The PDK used here is ASAP7 with modified .lib files: the timing, capacitance and power values were changed, while the .lef, .gds and wire RC files are unchanged. All results below are for the modified .lib, and differ from what the original PDK gives.

`config.mk`:
```
export PLATFORM = asap7
export DESIGN_NAME = cache_mem_arbiter
export DESIGN_NICKNAME = d
export VERILOG_FILES = /design/src/rtl/cache_mem_arbiter.sv
export SDC_FILE = /design/constraint.sdc
export NUM_CORES = 1
export LEC_CHECK = 0
export CAP_MARGIN = 15
export CORE_MARGIN = 1
export CORE_UTILIZATION = 25
export CORNER = TC
export CTS_BUF_LIST = BUFx8_ASAP7_75t_R
export DETAILED_ROUTE_END_ITERATION = 10
export DONT_BUFFER_PORTS = 1
export PLACE_DENSITY = 0.49
export SLEW_MARGIN = 15
export SYNTH_ARGS = -nofsm -noshare
export SYNTH_HDL_FRONTEND = slang
export SYNTH_SLANG_ARGS = --single-unit
export TC_NLDM_LIB_FILES = /design/modified/asap7sc7p5t_AO_RVT_TT_nldm_211120.lib /design/modified/asap7sc7p5t_INVBUF_RVT_TT_nldm_220122.lib /design/modified/asap7sc7p5t_OA_RVT_TT_nldm_211120.lib /design/modified/asap7sc7p5t_SIMPLE_RVT_TT_nldm_211120.lib /design/modified/asap7sc7p5t_SEQ_RVT_TT_nldm_220123.lib
export TNS_END_PERCENT = 50
```
`constraint.sdc`:
```
# times in ps, capacitances in fF
create_clock -name clk -period 160 [get_ports clk]
set_input_delay 24 -clock clk [delete_from_list [all_inputs] [get_ports clk]]
set_output_delay 24 -clock clk [all_outputs]
set_load 10 [all_outputs]
```
`src/rtl/cache_mem_arbiter.sv`:
```
// ============================================================================
//  Module   : cache_mem_arbiter
//  Purpose  : Shares one multi-cycle memory between I-cache fills, D-cache
//             fills and D-cache write-throughs; streams fill words and tags.
//  Revision : 1.0 - initial release
// ============================================================================
`default_nettype none

module cache_mem_arbiter (
    input  logic        clk,
    input  logic        rst,
    input  logic        i_req,
    input  logic [15:0] i_addr,
    input  logic        d_req,
    input  logic        d_wr,
    input  logic [15:0] d_addr,
    input  logic [15:0] d_wdata,
    output logic        mem_en,
    output logic        mem_wr,
    output logic [15:0] mem_addr,
    output logic [15:0] mem_wdata,
    input  logic [15:0] mem_data,
    input  logic        mem_vld,
    output logic        fill_i_we,
    output logic        fill_d_we,
    output logic [2:0]  fill_word,
    output logic [15:0] fill_data,
    output logic        i_tag_we,
    output logic        d_tag_we,
    output logic        i_done,
    output logic        d_done,
    output logic        busy
);

    localparam logic [2:0] c_IDLE    = 3'd0;
    localparam logic [2:0] c_IFILL   = 3'd1;
    localparam logic [2:0] c_DFILL   = 3'd2;
    localparam logic [2:0] c_DWRITE  = 3'd3;
    localparam logic [2:0] c_RELEASE = 3'd4;

    logic [2:0]  state_q, state_d;
    logic [15:0] addr_q, addr_d;
    logic [15:0] wdata_q, wdata_d;
    logic [3:0]  iss_q, iss_d;
    logic [2:0]  rcv_q, rcv_d;
    logic        last_grant_q, last_grant_d;   // 0 = I-cache, 1 = D-cache
    logic        grant_d_side;

    always_comb begin
        state_d      = state_q;
        addr_d       = addr_q;
        wdata_d      = wdata_q;
        iss_d        = iss_q;
        rcv_d        = rcv_q;
        last_grant_d = last_grant_q;
        grant_d_side = 1'b0;
        mem_en       = 1'b0;
        mem_wr       = 1'b0;
        mem_addr     = 16'h0000;
        mem_wdata    = 16'h0000;
        fill_i_we    = 1'b0;
        fill_d_we    = 1'b0;
        fill_word    = 3'd0;
        fill_data    = 16'h0000;
        i_tag_we     = 1'b0;
        d_tag_we     = 1'b0;
        i_done       = 1'b0;
        d_done       = 1'b0;

        case (state_q)
            c_IDLE: begin
                if (i_req || d_req) begin
                    // On a tie the side that was not served last wins.
                    grant_d_side = d_req && (!i_req || !last_grant_q);
                    state_d      = grant_d_side ? (d_wr ? c_DWRITE : c_DFILL) : c_IFILL;
                    addr_d       = grant_d_side ? d_addr : i_addr;
                    wdata_d      = d_wdata;
                    last_grant_d = grant_d_side;
                    iss_d        = 4'd0;
                    rcv_d        = 3'd0;
                end
            end

            c_IFILL, c_DFILL: begin
                if (!iss_q[3]) begin
                    mem_en   = 1'b1;
                    mem_addr = {addr_q[15:4], iss_q[2:0], 1'b0};
                    iss_d    = iss_q + 4'd1;
                end
                // Responses are counted, never timed, so any latency works.
                if (mem_vld) begin
                    fill_i_we = (state_q == c_IFILL);
                    fill_d_we = (state_q == c_DFILL);
                    fill_word = rcv_q;
                    fill_data = mem_data;
                    rcv_d     = rcv_q + 3'd1;
                    if (rcv_q == 3'd7) begin
                        i_tag_we = (state_q == c_IFILL);
                        d_tag_we = (state_q == c_DFILL);
                        i_done   = (state_q == c_IFILL);
                        d_done   = (state_q == c_DFILL);
                        state_d  = c_RELEASE;
                    end
                end
            end

            c_DWRITE: begin
                mem_en    = 1'b1;
                mem_wr    = 1'b1;
                mem_addr  = addr_q;
                mem_wdata = wdata_q;
                d_done    = 1'b1;
                state_d   = c_RELEASE;
            end

            c_RELEASE: state_d = c_IDLE;

            default: state_d = c_IDLE;
        endcase
    end

    assign busy = (state_q != c_IDLE);

    always_ff @(posedge clk) begin
        if (!rst) begin
            state_q      <= c_IDLE;
            addr_q       <= 16'h0000;
            wdata_q      <= 16'h0000;
            iss_q        <= 4'd0;
            rcv_q        <= 3'd0;
            last_grant_q <= 1'b0;
        end else begin
            state_q      <= state_d;
            addr_q       <= addr_d;
            wdata_q      <= wdata_d;
            iss_q        <= iss_d;
            rcv_q        <= rcv_d;
            last_grant_q <= last_grant_d;
        end
    end

endmodule

`default_nettype wire

```
`asap7_excerpts/config.mk`:
```
# Some lines of asap7/config.mk
# A value set with ?= is a default, which the design's own settings replace.
export DONT_USE_CELLS          = *x1p*_ASAP7* *xp*_ASAP7*
export DONT_USE_CELLS          += SDF* ICG*
export IO_PLACER_H             ?= M4
export IO_PLACER_V             ?= M5
export MIN_ROUTING_LAYER       ?= M2
export MIN_CLK_ROUTING_LAYER   ?= M4
export MAX_ROUTING_LAYER       ?= M7
```
`asap7_excerpts/tech.lef`:
```
# Some lines of asap7/lef/asap7_tech_1x_201209.lef
LAYER M1
  TYPE ROUTING ;
  DIRECTION VERTICAL ;
  PITCH 0.036 ;
  WIDTH 0.018 ;
END M1
LAYER M2
  TYPE ROUTING ;
  DIRECTION HORIZONTAL ;
  WIDTH 0.018 ;
  PITCH 0.045 0.036 ;
END M2
LAYER M3
  TYPE ROUTING ;
  DIRECTION VERTICAL ;
  PITCH 0.036 ;
  WIDTH 0.018 ;
END M3
LAYER M4
  TYPE ROUTING ;
  DIRECTION HORIZONTAL ;
  PITCH 0.048 ;
  WIDTH 0.024 ;
END M4
LAYER M5
  TYPE ROUTING ;
  DIRECTION VERTICAL ;
  PITCH 0.048 ;
  WIDTH 0.024 ;
END M5
LAYER M6
  TYPE ROUTING ;
  DIRECTION HORIZONTAL ;
  PITCH 0.064 ;
  WIDTH 0.032 ;
END M6
LAYER M7
  TYPE ROUTING ;
  DIRECTION VERTICAL ;
  PITCH 0.064 ;
  WIDTH 0.032 ;
  TYPE ROUTING ;
  DIRECTION VERTICAL ;
END M7
# Some lines of asap7/lef/asap7sc7p5t_28_R_1x_220121a.lef
SITE asap7sc7p5t
  CLASS CORE ;
  SIZE 0.054 BY 0.270 ;
END asap7sc7p5t
```
`asap7_excerpts/setRC.tcl`:
```
# Some lines of asap7/setRC.tcl
# kohm/um and fF/um, for estimates until the routed wires are extracted.
set_layer_rc -layer M2 -resistance 4.62311E-02 -capacitance 1.84542E-01
set_layer_rc -layer M3 -resistance 3.63251E-02 -capacitance 1.53955E-01
set_layer_rc -layer M4 -resistance 2.03083E-02 -capacitance 1.89434E-01
set_layer_rc -layer M5 -resistance 1.93005E-02 -capacitance 1.71593E-01
set_layer_rc -layer M6 -resistance 1.18619E-02 -capacitance 1.76146E-01
set_layer_rc -layer M7 -resistance 1.25311E-02 -capacitance 1.47030E-01
set_wire_rc -signal -resistance 3.23151E-02 -capacitance 1.73323E-01
set_wire_rc -clock -resistance 5.13971E-02 -capacitance 1.44549E-01
```
`asap7_excerpts/modified/cells.lib`:
```
/* Modified .lib (not the original ASAP7 values) */
/* Excerpt of the modified library that the flow read. Cells: for some kinds of gate, the type with
   the most instances after synthesis of run 1. It also covers part of the worst setup path after
   layout of run 1. Some of that path's arcs have their delay table, with only the index points near
   the path's slews and loads. Where several tables fit an arc's edges, the slowest sets its delay;
   tables that set no delay on this path are left out. The other tables are samples, cut to their
   first index points. All files have the units and conditions of the first. Other cells, attributes
   and tables are omitted. */
/* /design/modified/asap7sc7p5t_AO_RVT_TT_nldm_211120.lib (modified) */
library (asap7sc7p5t_AO_RVT_TT_nldm_211120) {
  delay_model : table_lookup;
  capacitive_load_unit (1,ff);
  leakage_power_unit : "1pW";
  time_unit : "1ps";
  voltage_unit : "1V";
  nom_voltage : 0.7;
  lu_table_template (delay_template_7x7_x1) {
    variable_1 : input_net_transition;
    variable_2 : total_output_net_capacitance;
  }
  cell (AO21x1_ASAP7_75t_R) {
    area : 0.08748;
    leakage_power () {
      value : 106.773;
    }
    pin (Y) {
      direction : output;
      function : "(A1 * A2) + (B)";
      timing () {
        related_pin : "A1";
        timing_sense : positive_unate;
        timing_type : combinational;
        cell_rise (delay_template_7x7_x1) {
          index_1 ("5, 10");
          index_2 ("0.72, 1.44, 2.88");
          values ( \
            "9.92881, 11.8776, 15.4187", \
            "10.5886, 12.5364, 16.0743" \
          );
        }
      }
    }
    pin (A1) {
      direction : input;
      capacitance : 0.528224;
    }
    pin (A2) {
      direction : input;
      capacitance : 0.541519;
    }
    pin (B) {
      direction : input;
      capacitance : 0.5422;
    }
  }
}
/* /design/modified/asap7sc7p5t_INVBUF_RVT_TT_nldm_220122.lib (modified) */
library (asap7sc7p5t_INVBUF_RVT_TT_nldm_211120) {
  lu_table_template (delay_template_7x7_x1) {
    variable_1 : input_net_transition;
    variable_2 : total_output_net_capacitance;
  }
  power_lut_template (power_template_7x7_x1) {
    variable_1 : input_transition_time;
    variable_2 : total_output_net_capacitance;
  }
  cell (BUFx2_ASAP7_75t_R) {
    area : 0.0729;
    leakage_power () {
      value : 171.897;
    }
    pin (Y) {
      direction : output;
      function : "A";
      internal_power () {
        related_pin : "A";
        rise_power (power_template_7x7_x1) {
          index_1 ("5, 10");
          index_2 ("1.44, 2.88");
          values ( \
            "0.152938, 0.160252", \
            "0.14973, 0.156437" \
          );
        }
      }
    }
    pin (A) {
      direction : input;
      capacitance : 0.448794;
    }
  }
  cell (BUFx6f_ASAP7_75t_R) {
    area : 0.1458;
    pin (Y) {
      direction : output;
      function : "A";
      timing () {
        related_pin : "A";
        timing_sense : positive_unate;
        timing_type : combinational;
        cell_fall (delay_template_7x7_x1) {
          index_1 ("5, 10, 20, 40");
          index_2 ("2.88, 5.76, 11.52");
          values ( \
            "7.9279, 9.05215, 10.9321", \
            "8.8429, 9.9681, 11.8518", \
            "10.6302, 11.7394, 13.6234", \
            "13.6369, 14.8011, 16.7505" \
          );
        }
      }
    }
    pin (A) {
      direction : input;
      capacitance : 1.01041;
    }
  }
  cell (INVx1_ASAP7_75t_R) {
    area : 0.04374;
    leakage_power () {
      value : 47.5777;
    }
    pin (Y) {
      direction : output;
      function : "!A";
      timing () {
        related_pin : "A";
        timing_sense : negative_unate;
        timing_type : combinational;
        cell_rise (delay_template_7x7_x1) {
          index_1 ("5, 10, 20");
          index_2 ("0.72, 1.44, 2.88");
          values ( \
            "4.21336, 6.00316, 9.50105", \
            "5.30661, 7.0857, 10.5609", \
            "7.07185, 9.31385, 12.9104" \
          );
        }
      }
    }
    pin (A) {
      direction : input;
      capacitance : 0.60133;
    }
  }
}
/* /design/modified/asap7sc7p5t_OA_RVT_TT_nldm_211120.lib (modified) */
library (asap7sc7p5t_OA_RVT_TT_nldm_211120) {
  lu_table_template (delay_template_7x7_x1) {
    variable_1 : input_net_transition;
    variable_2 : total_output_net_capacitance;
  }
  power_lut_template (power_template_7x7_x1) {
    variable_1 : input_transition_time;
    variable_2 : total_output_net_capacitance;
  }
  cell (OA211x2_ASAP7_75t_R) {
    area : 0.11664;
    leakage_power () {
      value : 212.318;
    }
    pin (Y) {
      direction : output;
      function : "(A1 * B * C) + (A2 * B * C)";
      timing () {
        related_pin : "A1";
        timing_sense : positive_unate;
        timing_type : combinational;
        cell_rise (delay_template_7x7_x1) {
          index_1 ("5, 10, 20");
          index_2 ("1.44, 2.88");
          values ( \
            "13.5456, 15.7013", \
            "14.2711, 16.4295", \
            "15.8647, 18.0153" \
          );
        }
      }
      internal_power () {
        related_pin : "C";
        when : "(!A1 * A2 * B)";
        rise_power (power_template_7x7_x1) {
          index_1 ("5, 10");
          index_2 ("1.44, 2.88, 5.76");
          values ( \
            "0.207994, 0.214826, 0.223555", \
            "0.205816, 0.212802, 0.22213" \
          );
        }
      }
    }
    pin (A1) {
      direction : input;
      capacitance : 0.361188;
    }
    pin (A2) {
      direction : input;
      capacitance : 0.382512;
    }
    pin (B) {
      direction : input;
      capacitance : 0.291421;
    }
    pin (C) {
      direction : input;
      capacitance : 0.299296;
    }
  }
}
/* /design/modified/asap7sc7p5t_SIMPLE_RVT_TT_nldm_211120.lib (modified) */
library (asap7sc7p5t_SIMPLE_RVT_TT_nldm_211120) {
  lu_table_template (delay_template_7x7_x1) {
    variable_1 : input_net_transition;
    variable_2 : total_output_net_capacitance;
  }
  cell (AND2x2_ASAP7_75t_R) {
    area : 0.08748;
    leakage_power () {
      value : 104.85;
    }
    pin (Y) {
      direction : output;
      function : "(A * B)";
    }
    pin (A) {
      direction : input;
      capacitance : 0.333495;
    }
    pin (B) {
      direction : input;
      capacitance : 0.363162;
    }
  }
  cell (AND2x4_ASAP7_75t_R) {
    area : 0.1458;
    pin (Y) {
      direction : output;
      function : "(A * B)";
      timing () {
        related_pin : "A";
        timing_sense : positive_unate;
        timing_type : combinational;
        cell_rise (delay_template_7x7_x1) {
          index_1 ("5, 10, 20");
          index_2 ("2.88, 5.76, 11.52");
          values ( \
            "11.6273, 13.8191, 17.6475", \
            "12.3662, 14.5623, 18.3907", \
            "13.7492, 15.9366, 19.7699" \
          );
        }
      }
    }
    pin (A) {
      direction : input;
      capacitance : 0.705746;
    }
    pin (B) {
      direction : input;
      capacitance : 0.680628;
    }
  }
  cell (MAJx3_ASAP7_75t_R) {
    area : 0.1458;
    leakage_power () {
      value : 289.927;
    }
    pin (Y) {
      direction : output;
      function : "(A * B) + (A * C) + (B * C)";
      timing () {
        related_pin : "A";
        timing_sense : positive_unate;
        timing_type : combinational;
        cell_rise (delay_template_7x7_x1) {
          index_1 ("5, 10");
          index_2 ("1.44, 2.88, 5.76");
          values ( \
            "14.7129, 16.594, 19.6851", \
            "15.6142, 17.4932, 20.5818" \
          );
        }
      }
    }
    pin (A) {
      direction : input;
      capacitance : 0.537316;
    }
    pin (B) {
      direction : input;
      capacitance : 1.01594;
    }
    pin (C) {
      direction : input;
      capacitance : 0.862679;
    }
  }
  cell (NAND2x1_ASAP7_75t_R) {
    area : 0.08748;
    leakage_power () {
      value : 97.622;
    }
    pin (Y) {
      direction : output;
      function : "(!A) + (!B)";
    }
    pin (A) {
      direction : input;
      capacitance : 0.712932;
    }
    pin (B) {
      direction : input;
      capacitance : 0.713038;
    }
  }
  cell (NAND2x2_ASAP7_75t_R) {
    area : 0.1458;
    pin (Y) {
      direction : output;
      function : "(!A) + (!B)";
      timing () {
        related_pin : "B";
        timing_sense : negative_unate;
        timing_type : combinational;
        cell_rise (delay_template_7x7_x1) {
          index_1 ("5, 10, 20");
          index_2 ("1.44, 2.88, 5.76");
          values ( \
            "6.6756, 9.07725, 13.7135", \
            "8.0301, 10.4096, 14.9935", \
            "10.4916, 13.1971, 17.7851" \
          );
        }
      }
    }
    pin (A) {
      direction : input;
      capacitance : 1.38388;
    }
    pin (B) {
      direction : input;
      capacitance : 1.46845;
    }
  }
  cell (NOR2x1_ASAP7_75t_R) {
    area : 0.08748;
    leakage_power () {
      value : 75.4978;
    }
    pin (Y) {
      direction : output;
      function : "(!A * !B)";
      timing () {
        related_pin : "B";
        timing_sense : negative_unate;
        timing_type : combinational;
        cell_fall (delay_template_7x7_x1) {
          index_1 ("10, 20");
          index_2 ("0.72, 1.44");
          values ( \
            "6.0708, 7.73294", \
            "7.82701, 9.93885" \
          );
        }
      }
    }
    pin (A) {
      direction : input;
      capacitance : 0.700952;
    }
    pin (B) {
      direction : input;
      capacitance : 0.712026;
    }
  }
  cell (OR3x1_ASAP7_75t_R) {
    area : 0.08748;
    leakage_power () {
      value : 104.714;
    }
    pin (Y) {
      direction : output;
      function : "(A) + (B) + (C)";
      timing () {
        related_pin : "A";
        timing_sense : positive_unate;
        timing_type : combinational;
        cell_rise (delay_template_7x7_x1) {
          index_1 ("5, 10, 20");
          index_2 ("0.72, 1.44");
          values ( \
            "10.5107, 12.9284", \
            "11.8345, 14.2476", \
            "14.1058, 16.5247" \
          );
        }
      }
    }
    pin (A) {
      direction : input;
      capacitance : 0.496868;
    }
    pin (B) {
      direction : input;
      capacitance : 0.464572;
    }
    pin (C) {
      direction : input;
      capacitance : 0.464812;
    }
  }
  cell (XOR2x1_ASAP7_75t_R) {
    area : 0.17496;
    leakage_power () {
      value : 160.129;
    }
    pin (Y) {
      direction : output;
      function : "(A * !B) + (!A * B)";
      timing () {
        related_pin : "A";
        timing_sense : positive_unate;
        timing_type : combinational;
        when : "!B";
        cell_fall (delay_template_7x7_x1) {
          index_1 ("5, 10, 20");
          index_2 ("1.44, 2.88");
          values ( \
            "21.3162, 24.183", \
            "22.4089, 25.2886", \
            "24.6166, 27.4845" \
          );
        }
      }
    }
    pin (A) {
      direction : input;
      capacitance : 1.54938;
    }
    pin (B) {
      direction : input;
      capacitance : 1.55303;
    }
  }
}
/* /design/modified/asap7sc7p5t_SEQ_RVT_TT_nldm_220123.lib (modified) */
library (asap7sc7p5t_SEQ_RVT_TT_nldm_220123) {
  lu_table_template (delay_template_7x7) {
    variable_1 : input_net_transition;
    variable_2 : total_output_net_capacitance;
  }
  power_lut_template (passive_power_template_7x1) {
    variable_1 : input_transition_time;
  }
  cell (DFFHQNx1_ASAP7_75t_R) {
    area : 0.2916;
    leakage_power () {
      value : 342.308;
    }
    pin (QN) {
      direction : output;
      function : "IQN";
      timing () {
        related_pin : "CLK";
        timing_sense : non_unate;
        timing_type : rising_edge;
        cell_fall (delay_template_7x7) {
          index_1 ("5, 10, 20");
          index_2 ("1.44, 2.88, 5.76");
          values ( \
            "32.4026, 37.7247, 45.6776", \
            "33.5146, 38.8372, 46.7903", \
            "35.6092, 40.9308, 48.8858" \
          );
        }
      }
    }
    pin (CLK) {
      direction : input;
      capacitance : 0.408273;
      internal_power () {
        when : "(!D * !QN)";
        fall_power (passive_power_template_7x1) {
          index_1 ("5, 10, 20");
          values ( \
            "0.659913, 0.655966, 0.649182" \
          );
        }
      }
    }
    pin (D) {
      direction : input;
      capacitance : 0.480587;
    }
    ff (IQN,IQNN) {
      clocked_on : "CLK";
      next_state : "!D";
    }
  }
}
```
(results with the modified .lib)
# == The excerpt's cells in the synthesized netlist of run 1 ==
# synth_cell_usage
cell_type,count,total_area_um2
BUFx2,59,4.301
OA211x2,52,6.065
DFFHQNx1,43,12.539
NAND2x1,36,3.149
NOR2x1,30,2.624
AO21x1,20,1.750
AND2x2,17,1.487
INVx1,15,0.656
AND2x4,10,1.458
OR3x1,5,0.437
BUFx6f,3,0.437
XOR2x1,1,0.175
MAJx3,1,0.146
types not in the excerpt (14),34,3.703
total,326,38.929

# == Worst setup path after layout of run 1, arc by arc ==
# Loads are pin plus wire capacitance. Wire resistance can move a delay away from a plain table lookup.
# layout_path_start
path_type,reg2out
launch_clk_at_ps,22.8
# layout_arcs
cell_type,pins,edges,input_wire_delay_ps,in_slew_ps,fanout,load_cap_fF,arc_delay_ps
DFFHQNx1,CLK->QN,rise->fall,0.0,8.1,2,2.15,35.7
XOR2x1,A->Y,fall->fall,0.1,19.6,3,2.43,26.4
BUFx6f,A->Y,fall->fall,0.2,19.2,3,3.41,10.6
NAND2x2,B->Y,fall->rise,0.4,4.7,3,2.69,8.6
AND2x4,A->Y,rise->rise,0.2,14.6,7,7.30,15.4
NOR2x1,B->Y,rise->fall,1.7,14.9,1,1.14,8.0
BUFx6f,A->Y,fall->fall,0.1,10.0,1,10.14,10.9
# layout_path_end
t_arrival_ps,141.9
required_ps,136.0
path_slack_ps,-5.9

(results with the modified .lib)
==> results.ini, run 1 <==
[floorplanning]
dieArea_um2 = 210
pin_count = 130
die_y_um = 14.5
start_util_pct = 25.8
rows = 45
die_x_um = 14.5
core_area_um2 = 151

[worst_setup_path]
arrival_ps = 142
required_ps = 136
cp.buffers_inverters = 2
cp-end-kind = output pin
r2r_slack_ps = 7
timing.rr.end = addr_q[7]
worstPathCellList = XOR2x1 -> BUFx6f -> NAND2x2 -> AND2x4 -> NOR2x1 -> BUFx6f
critPathTopFamily = flip-flops
r2r_start = state_q[1]
crit_fanout = 7
crit_top_cell = BUFx6f
slowest_delay_ps = 36
critPathKind = reg -> out
start_kind = register
reg2reg_depth = 7
critPathSlowestCell = DFFHQNx1

[timing]
setup_tns_ps = -101
clock_skew_ps = 1.07
rsz0062_at_grt = true
fin_crit_ps = 166
hold_ws_ps = 4.14
fmax_ghz = 6.03
worst_pin_slew_ps = 70.4
drv_slew = 0
maxSlewHeadroom_pct = 78.0
hold_viol_final = 0
timing.final.crit_share_pct = 104
worst_slack_ps = -5.91
setup_viol = 33

[synth]
ys_types = 27
synth_area_leader_cell = DFFHQNx1
synth-main-ff-cell = DFFHQNx1
synth_adder_area_share_pct = 0.375
syn_avg_cell_area_um2 = 0.119
ys_top_cells_by_area = DFFHQNx1, OA211x2, BUFx2, NAND2x1, NOR2x1
async_reset_ff_share_pct = 0
synth_xor_area_share_pct = 0.449
synth_top_cells_by_count = BUFx2, OA211x2, DFFHQNx1
synth_compound_area_share_pct = 24.2
synth_comb_area_leader = simple AND/OR/NAND/NOR gates
netlist.area_leader.share_pct = 32.2
ys_seq_elements = 43
synth.most_common_cell = BUFx2
synth_area_um2 = 38.9
synthesis.nets = 396
syn-instance-count = 326
synth_warnings = 1
yosysSeqAreaShare_pct = 32.2
synth_simple_gate_area_share_pct = 28.0

[outcome]
violations = setup timing
status = finished, violations left

[placed_design]
gp_congestion = 0.539
place_hpwl_um = 662
portBuffers = 0

[worst_hold_path]
hold_end = rcv_q[0]
worstHoldPathType = in -> reg
worstHoldPathCells = 1
hold_start = rst

[power_and_ir_drop]
leakage_nw = 70.8
power.density_nw_per_um2 = 23400
ir_drop_uv = 4890

[clocking]
cts.htree.levels = 2
cts_made_buffers = 5
clk_path_buf_depth = 2
cts_hold_buf = 0
cts.sinks = 43
cts_tree = done
clk_pin_slew_ps = 8
root_buffer = BUFx8
clk_latency_ps = 23

[global_route]
grt_overflow = 0
grt_first_pass_wirelength_um = 1430
grt_max_degree = 45
grt_usage_pct = 5.41
grt_pass1_vias = 2739

[final_layout]
syn_to_final_growth_pct = 30.4
drive_gt1_share_pct = 56.8
fillers = 671
multi_input_area_um2 = 22.5
antenna_cells = 0
final_nets = 416
regArea_um2 = 12.5

[drt]
final_antenna_net_count = 0
viasPerCell = 6.63
dr.pass1.iters = 4
wire_per_inst_um = 2.22
drt_iter0_drc = 58
routed_wl_um = 972
drc = 0
via_count = 2899

[run]
drv_cap = 0

-- layout by cell type, fill, tap and decap left out --
cell / instances
OA211x2: 52
AND2x4: 21
NAND2x2: 1
INVx1: 12
OA21x2: 3
DFFHQNx1: 43
INVx2: 3
BUFx6f: 43
OR2x2: 2
OAI22x1: 3
BUFx12f: 11
OAI21x1: 2
NAND2x1: 35
AND3x1: 5
AOI21x1: 1
NOR2x1: 14
AO21x1: 20
BUFx8: 6
AND4x1: 4
OR3x1: 5
MAJx3: 1
AND4x2: 3
NOR2x2: 16
AND3x4: 1
AOI22x1: 1
NAND3x1: 1
AO32x1: 3
INVx3: 2
XOR2x1: 1
AND2x2: 7
BUFx3: 24
OR2x4: 1
-- cells by family (layout without fill, tap and decap cells) --
logic type | Yosys count | count (layout)
AND/OR/NAND/NOR | 115 | 116
AO/OA/AOI/OAI | 85 | 85
buffers and inverters | 81 | 101
flip-flops | 43 | 43
adder cells (fa/ha/maj) | 1 | 1
XOR/XNOR | 1 | 1
-- final cells by class --
type                       instances  share of cell area (%)
clock buffer                       6                    2.07
multi-input combinational        203                    44.2
inverter                          15                    1.41
tap                               90                    5.17
clock inverter                     2                   0.258
sequential                        43                    24.7
timing repair buffer              78                    22.2
-- timing repair --
action,in CTS,in global routing
gates resized for setup,60,36
pin swaps,10,7
cloned,3,3
hold endpoints to repair,0,0
setup endpoints to repair,53,55
setup buffers,9,4
-- power by group --
| group | internal [mW] | total (mW) | switching (mW) |
|---|---|---|---|
| clock | 0.117 | 0.218 | 0.101 |
| combinational | 0.229 | 0.485 | 0.256 |
| sequential | 0.450 | 0.482 | 0.0325 |
| total | 0.796 | 1.19 | 0.390 |
-- metal layers --
layer	track usage, %	wire length (µm)	part of all wire (%)
M7	0	0	0
M6	0	0	0
M5	3.40	97	10
M4	2.28	79	8.1
M3	10.3	441	45
M2	10.7	353	36
-- stage by stage --
step / utilization [%] / total power, mW / area, µm² / worst slack, ps / cells
after floorplan: - / 0.864 / 39.0 / -7.37 / 326
after global placement: 28.8 / 0.900 / 43.5 / 8.30 / 411
after detailed placement: 28.8 / 0.902 / 43.5 / 6.48 / 411
after CTS: 31.7 / 1.16 / 47.9 / -7.55 / 431
after global routing: 33.6 / 1.22 / 50.8 / -11.5 / 437
final: 33.6 / 1.19 / 50.8 / -5.91 / 437
-- worst max path at each step --
stage / from / to / cells after the start
3_5_place_dp: state_q[0] / mem_addr[5] / 5
6_report: state_q[1] / mem_addr[5] / 6
5_1_grt: state_q[1] / mem_addr[13] / 6
2_1_floorplan: state_q[1] / mem_addr[11] / 6
4_1_cts: state_q[0] / mem_addr[1] / 6
3_3_place_gp: state_q[0] / mem_addr[11] / 5
-- flip-flops by register name, indices dropped and copies added (netlist names) --
signal        count
last_grant_q      1
state_q           3
addr_q           16
wdata_q          16
iss_q             4
rcv_q             3
Power figures use the tool's default switching activity.
==> inputs of run 2 (changes only) <==
--- a/config.mk
+++ b/config.mk
@@ -6,13 +6,13 @@
 export NUM_CORES = 1
 export LEC_CHECK = 0
 export CAP_MARGIN = 15
-export CORE_MARGIN = 1
 export CORE_UTILIZATION = 25
 export CORNER = TC
 export CTS_BUF_LIST = BUFx8_ASAP7_75t_R
 export DETAILED_ROUTE_END_ITERATION = 10
 export DONT_BUFFER_PORTS = 1
 export PLACE_DENSITY = 0.49
+export SETUP_SLACK_MARGIN = 10.0
 export SLEW_MARGIN = 15
 export SYNTH_ARGS = -nofsm -noshare
 export SYNTH_HDL_FRONTEND = slang
(results with the modified .lib)
==> run 2 against run 1 <==
Net effect: the flow still finishes with violations (setup timing); maximum frequency is 2.2% lower; count of clock-buffer cells in the layout is 1 lower; design area is 2.9% higher; critical path depth is 1 higher; combinational power is 6.0% higher; cell count is 1.4% higher; hold slack worse by 2.7 ps; clock power is 5% lower; via count is 1.0% higher; critical path type unchanged; critical endpoint is now fill_data[3].
==> results.ini, run 2 (synthesis gave the netlist of run 1 again) <==
[outcome]
status = finished, violations left
violations = setup timing

[worst_setup_path]
critPathKind = reg -> out
reg2reg_depth = 8
start_kind = register
cp-end-kind = output pin
cp.buffers_inverters = 4
r2r_slack_ps = 14
arrival_ps = 146
cp.depth = 7
crit_fanout = 6
crit_top_cell = BUFx3
critPathSlowestCell = DFFHQNx1
slowest_delay_ps = 32
timing.rr.end = addr_q[2]
r2r_start = state_q[0]
worstPathCellList = BUFx3 -> XOR2x1 -> BUFx3 -> AND3x4 -> BUFx6f -> AND2x4 -> BUFx12f
critPathTopFamily = buffers and inverters
required_ps = 136

[floorplanning]
core_area_um2 = 151
pin_count = 130
rows = 45
start_util_pct = 25.8
dieArea_um2 = 210
die_x_um = 14.5
die_y_um = 14.5

[timing]
rsz0062_at_grt = true
hold_viol_final = 0
clock_skew_ps = 2.09
fmax_ghz = 5.89
worst_slack_ps = -9.68
maxSlewHeadroom_pct = 78.2
worst_pin_slew_ps = 69.7
fin_crit_ps = 170
setup_viol = 47
drv_slew = 0
timing.final.crit_share_pct = 106
setup_tns_ps = -259

[clocking]
clk_latency_ps = 24
cts_made_buffers = 5
clk_path_buf_depth = 2
cts.sinks = 43
clk_pin_slew_ps = 10
cts.htree.levels = 2
cts_hold_buf = 0
cts_tree = done
root_buffer = BUFx8

[drt]
via_count = 2929
routed_wl_um = 946
dr.pass1.iters = 4
viasPerCell = 6.61
final_antenna_net_count = 0
drc = 0
wire_per_inst_um = 2.14
drt_iter0_drc = 86

[final_layout]
final_common_cell = OA211x2
drive_gt1_share_pct = 60.3
final_cell_mix = OA211x2, BUFx6f, DFFHQNx1
antenna_cells = 0
syn_to_final_growth_pct = 34.2
final_nets = 422
reg_top3 = addr_q (16), wdata_q (16), iss_q (4)

[global_route]
m4_usage_pct = 2.45
grt_usage_pct = 5.43
grt_first_pass_wirelength_um = 1450
grt.m2_usage_pct = 11.1
grt_overflow = 0
grt_max_degree = 45
gr-usage-m3_pct = 10.1
grt_pass1_vias = 2864
busiest_layer = M2

[placed_design]
pre_cts_ws_ps = 13.0
gp_congestion = 0.528
portBuffers = 0
place_hpwl_um = 674

[worst_hold_path]
hold_end = state_q[0]
worstHoldPathType = in -> reg
worstHoldPathCells = 1
hold_start = rst

[run]
drv_cap = 0

[power_and_ir_drop]
power.density_nw_per_um2 = 23100
leakage_nw = 73.7
ir_drop_uv = 5620

==> run 2: report_power, final <==
group / leakage [nW] / internal (mW) / switching [mW]
sequential: 14.5 / 0.449 / 0.0337
clock: 1.74 / 0.103 / 0.105
combinational: 57.5 / 0.250 / 0.265
==> run 2: metal layers <==
layer,up-vias,wire length (µm)
M1,1120,-
M2,1517,349
M7,-,0
M5,0,84
M4,92,86
M3,200,426
M6,0,0
==> run 2: worst reg2reg max path: stages, from the launching register on <==
cell and delay, ps:
DFFHQNx1 32, BUFx3 10, BUFx6f 8, BUFx3 9, AND3x4 18, NAND2x1 13, BUFx5 18, NAND2x1 16
OA211x2 18
==> run 2: worst max path at each step <==
stage,slack [ps],end,startpoint
2_1_floorplan,4,mem_addr[11],state_q[1]
3_3_place_gp,14,mem_addr[15],state_q[0]
5_1_grt,-15,mem_addr[4],state_q[0]
3_5_place_dp,13,mem_addr[15],state_q[1]
6_report,-10,fill_data[3],state_q[1]
4_1_cts,-10,mem_addr[15],state_q[1]
==> run 2: per-stage QoR <==
step | cells | total power, mW | hold slack, ps | instance area [µm²] | utilization, %
floorplan | 326 | 0.882 | 32.7 | 40.0 | -
global placement | 412 | 0.917 | 27.8 | 44.2 | 29.3
detailed placement | 412 | 0.919 | 26.5 | 44.2 | 29.3
CTS | 440 | 1.20 | 1.85 | 50.5 | 33.5
global route | 443 | 1.25 | 1.83 | 52.2 | 34.6
finish | 443 | 1.21 | 1.41 | 52.2 | 34.6
==> run 2: area by class of cell <==
class | instances | area, µm²
clock buffer | 5 | 0.875
timing repair buffer | 85 | 12.3
inverter | 15 | 0.744
sequential | 43 | 12.5
fill | 677 | 98.7
multi-input combinational | 202 | 22.9
clock inverter | 3 | 0.233
tap | 90 | 2.62
==> run 2: repair_timing <==
action	4_1_cts	5_1_grt
setup buffers	17	2
gates cloned	3	1
setup endpoints to repair	57	77
gates resized for setup	61	39
pin swaps	18	5
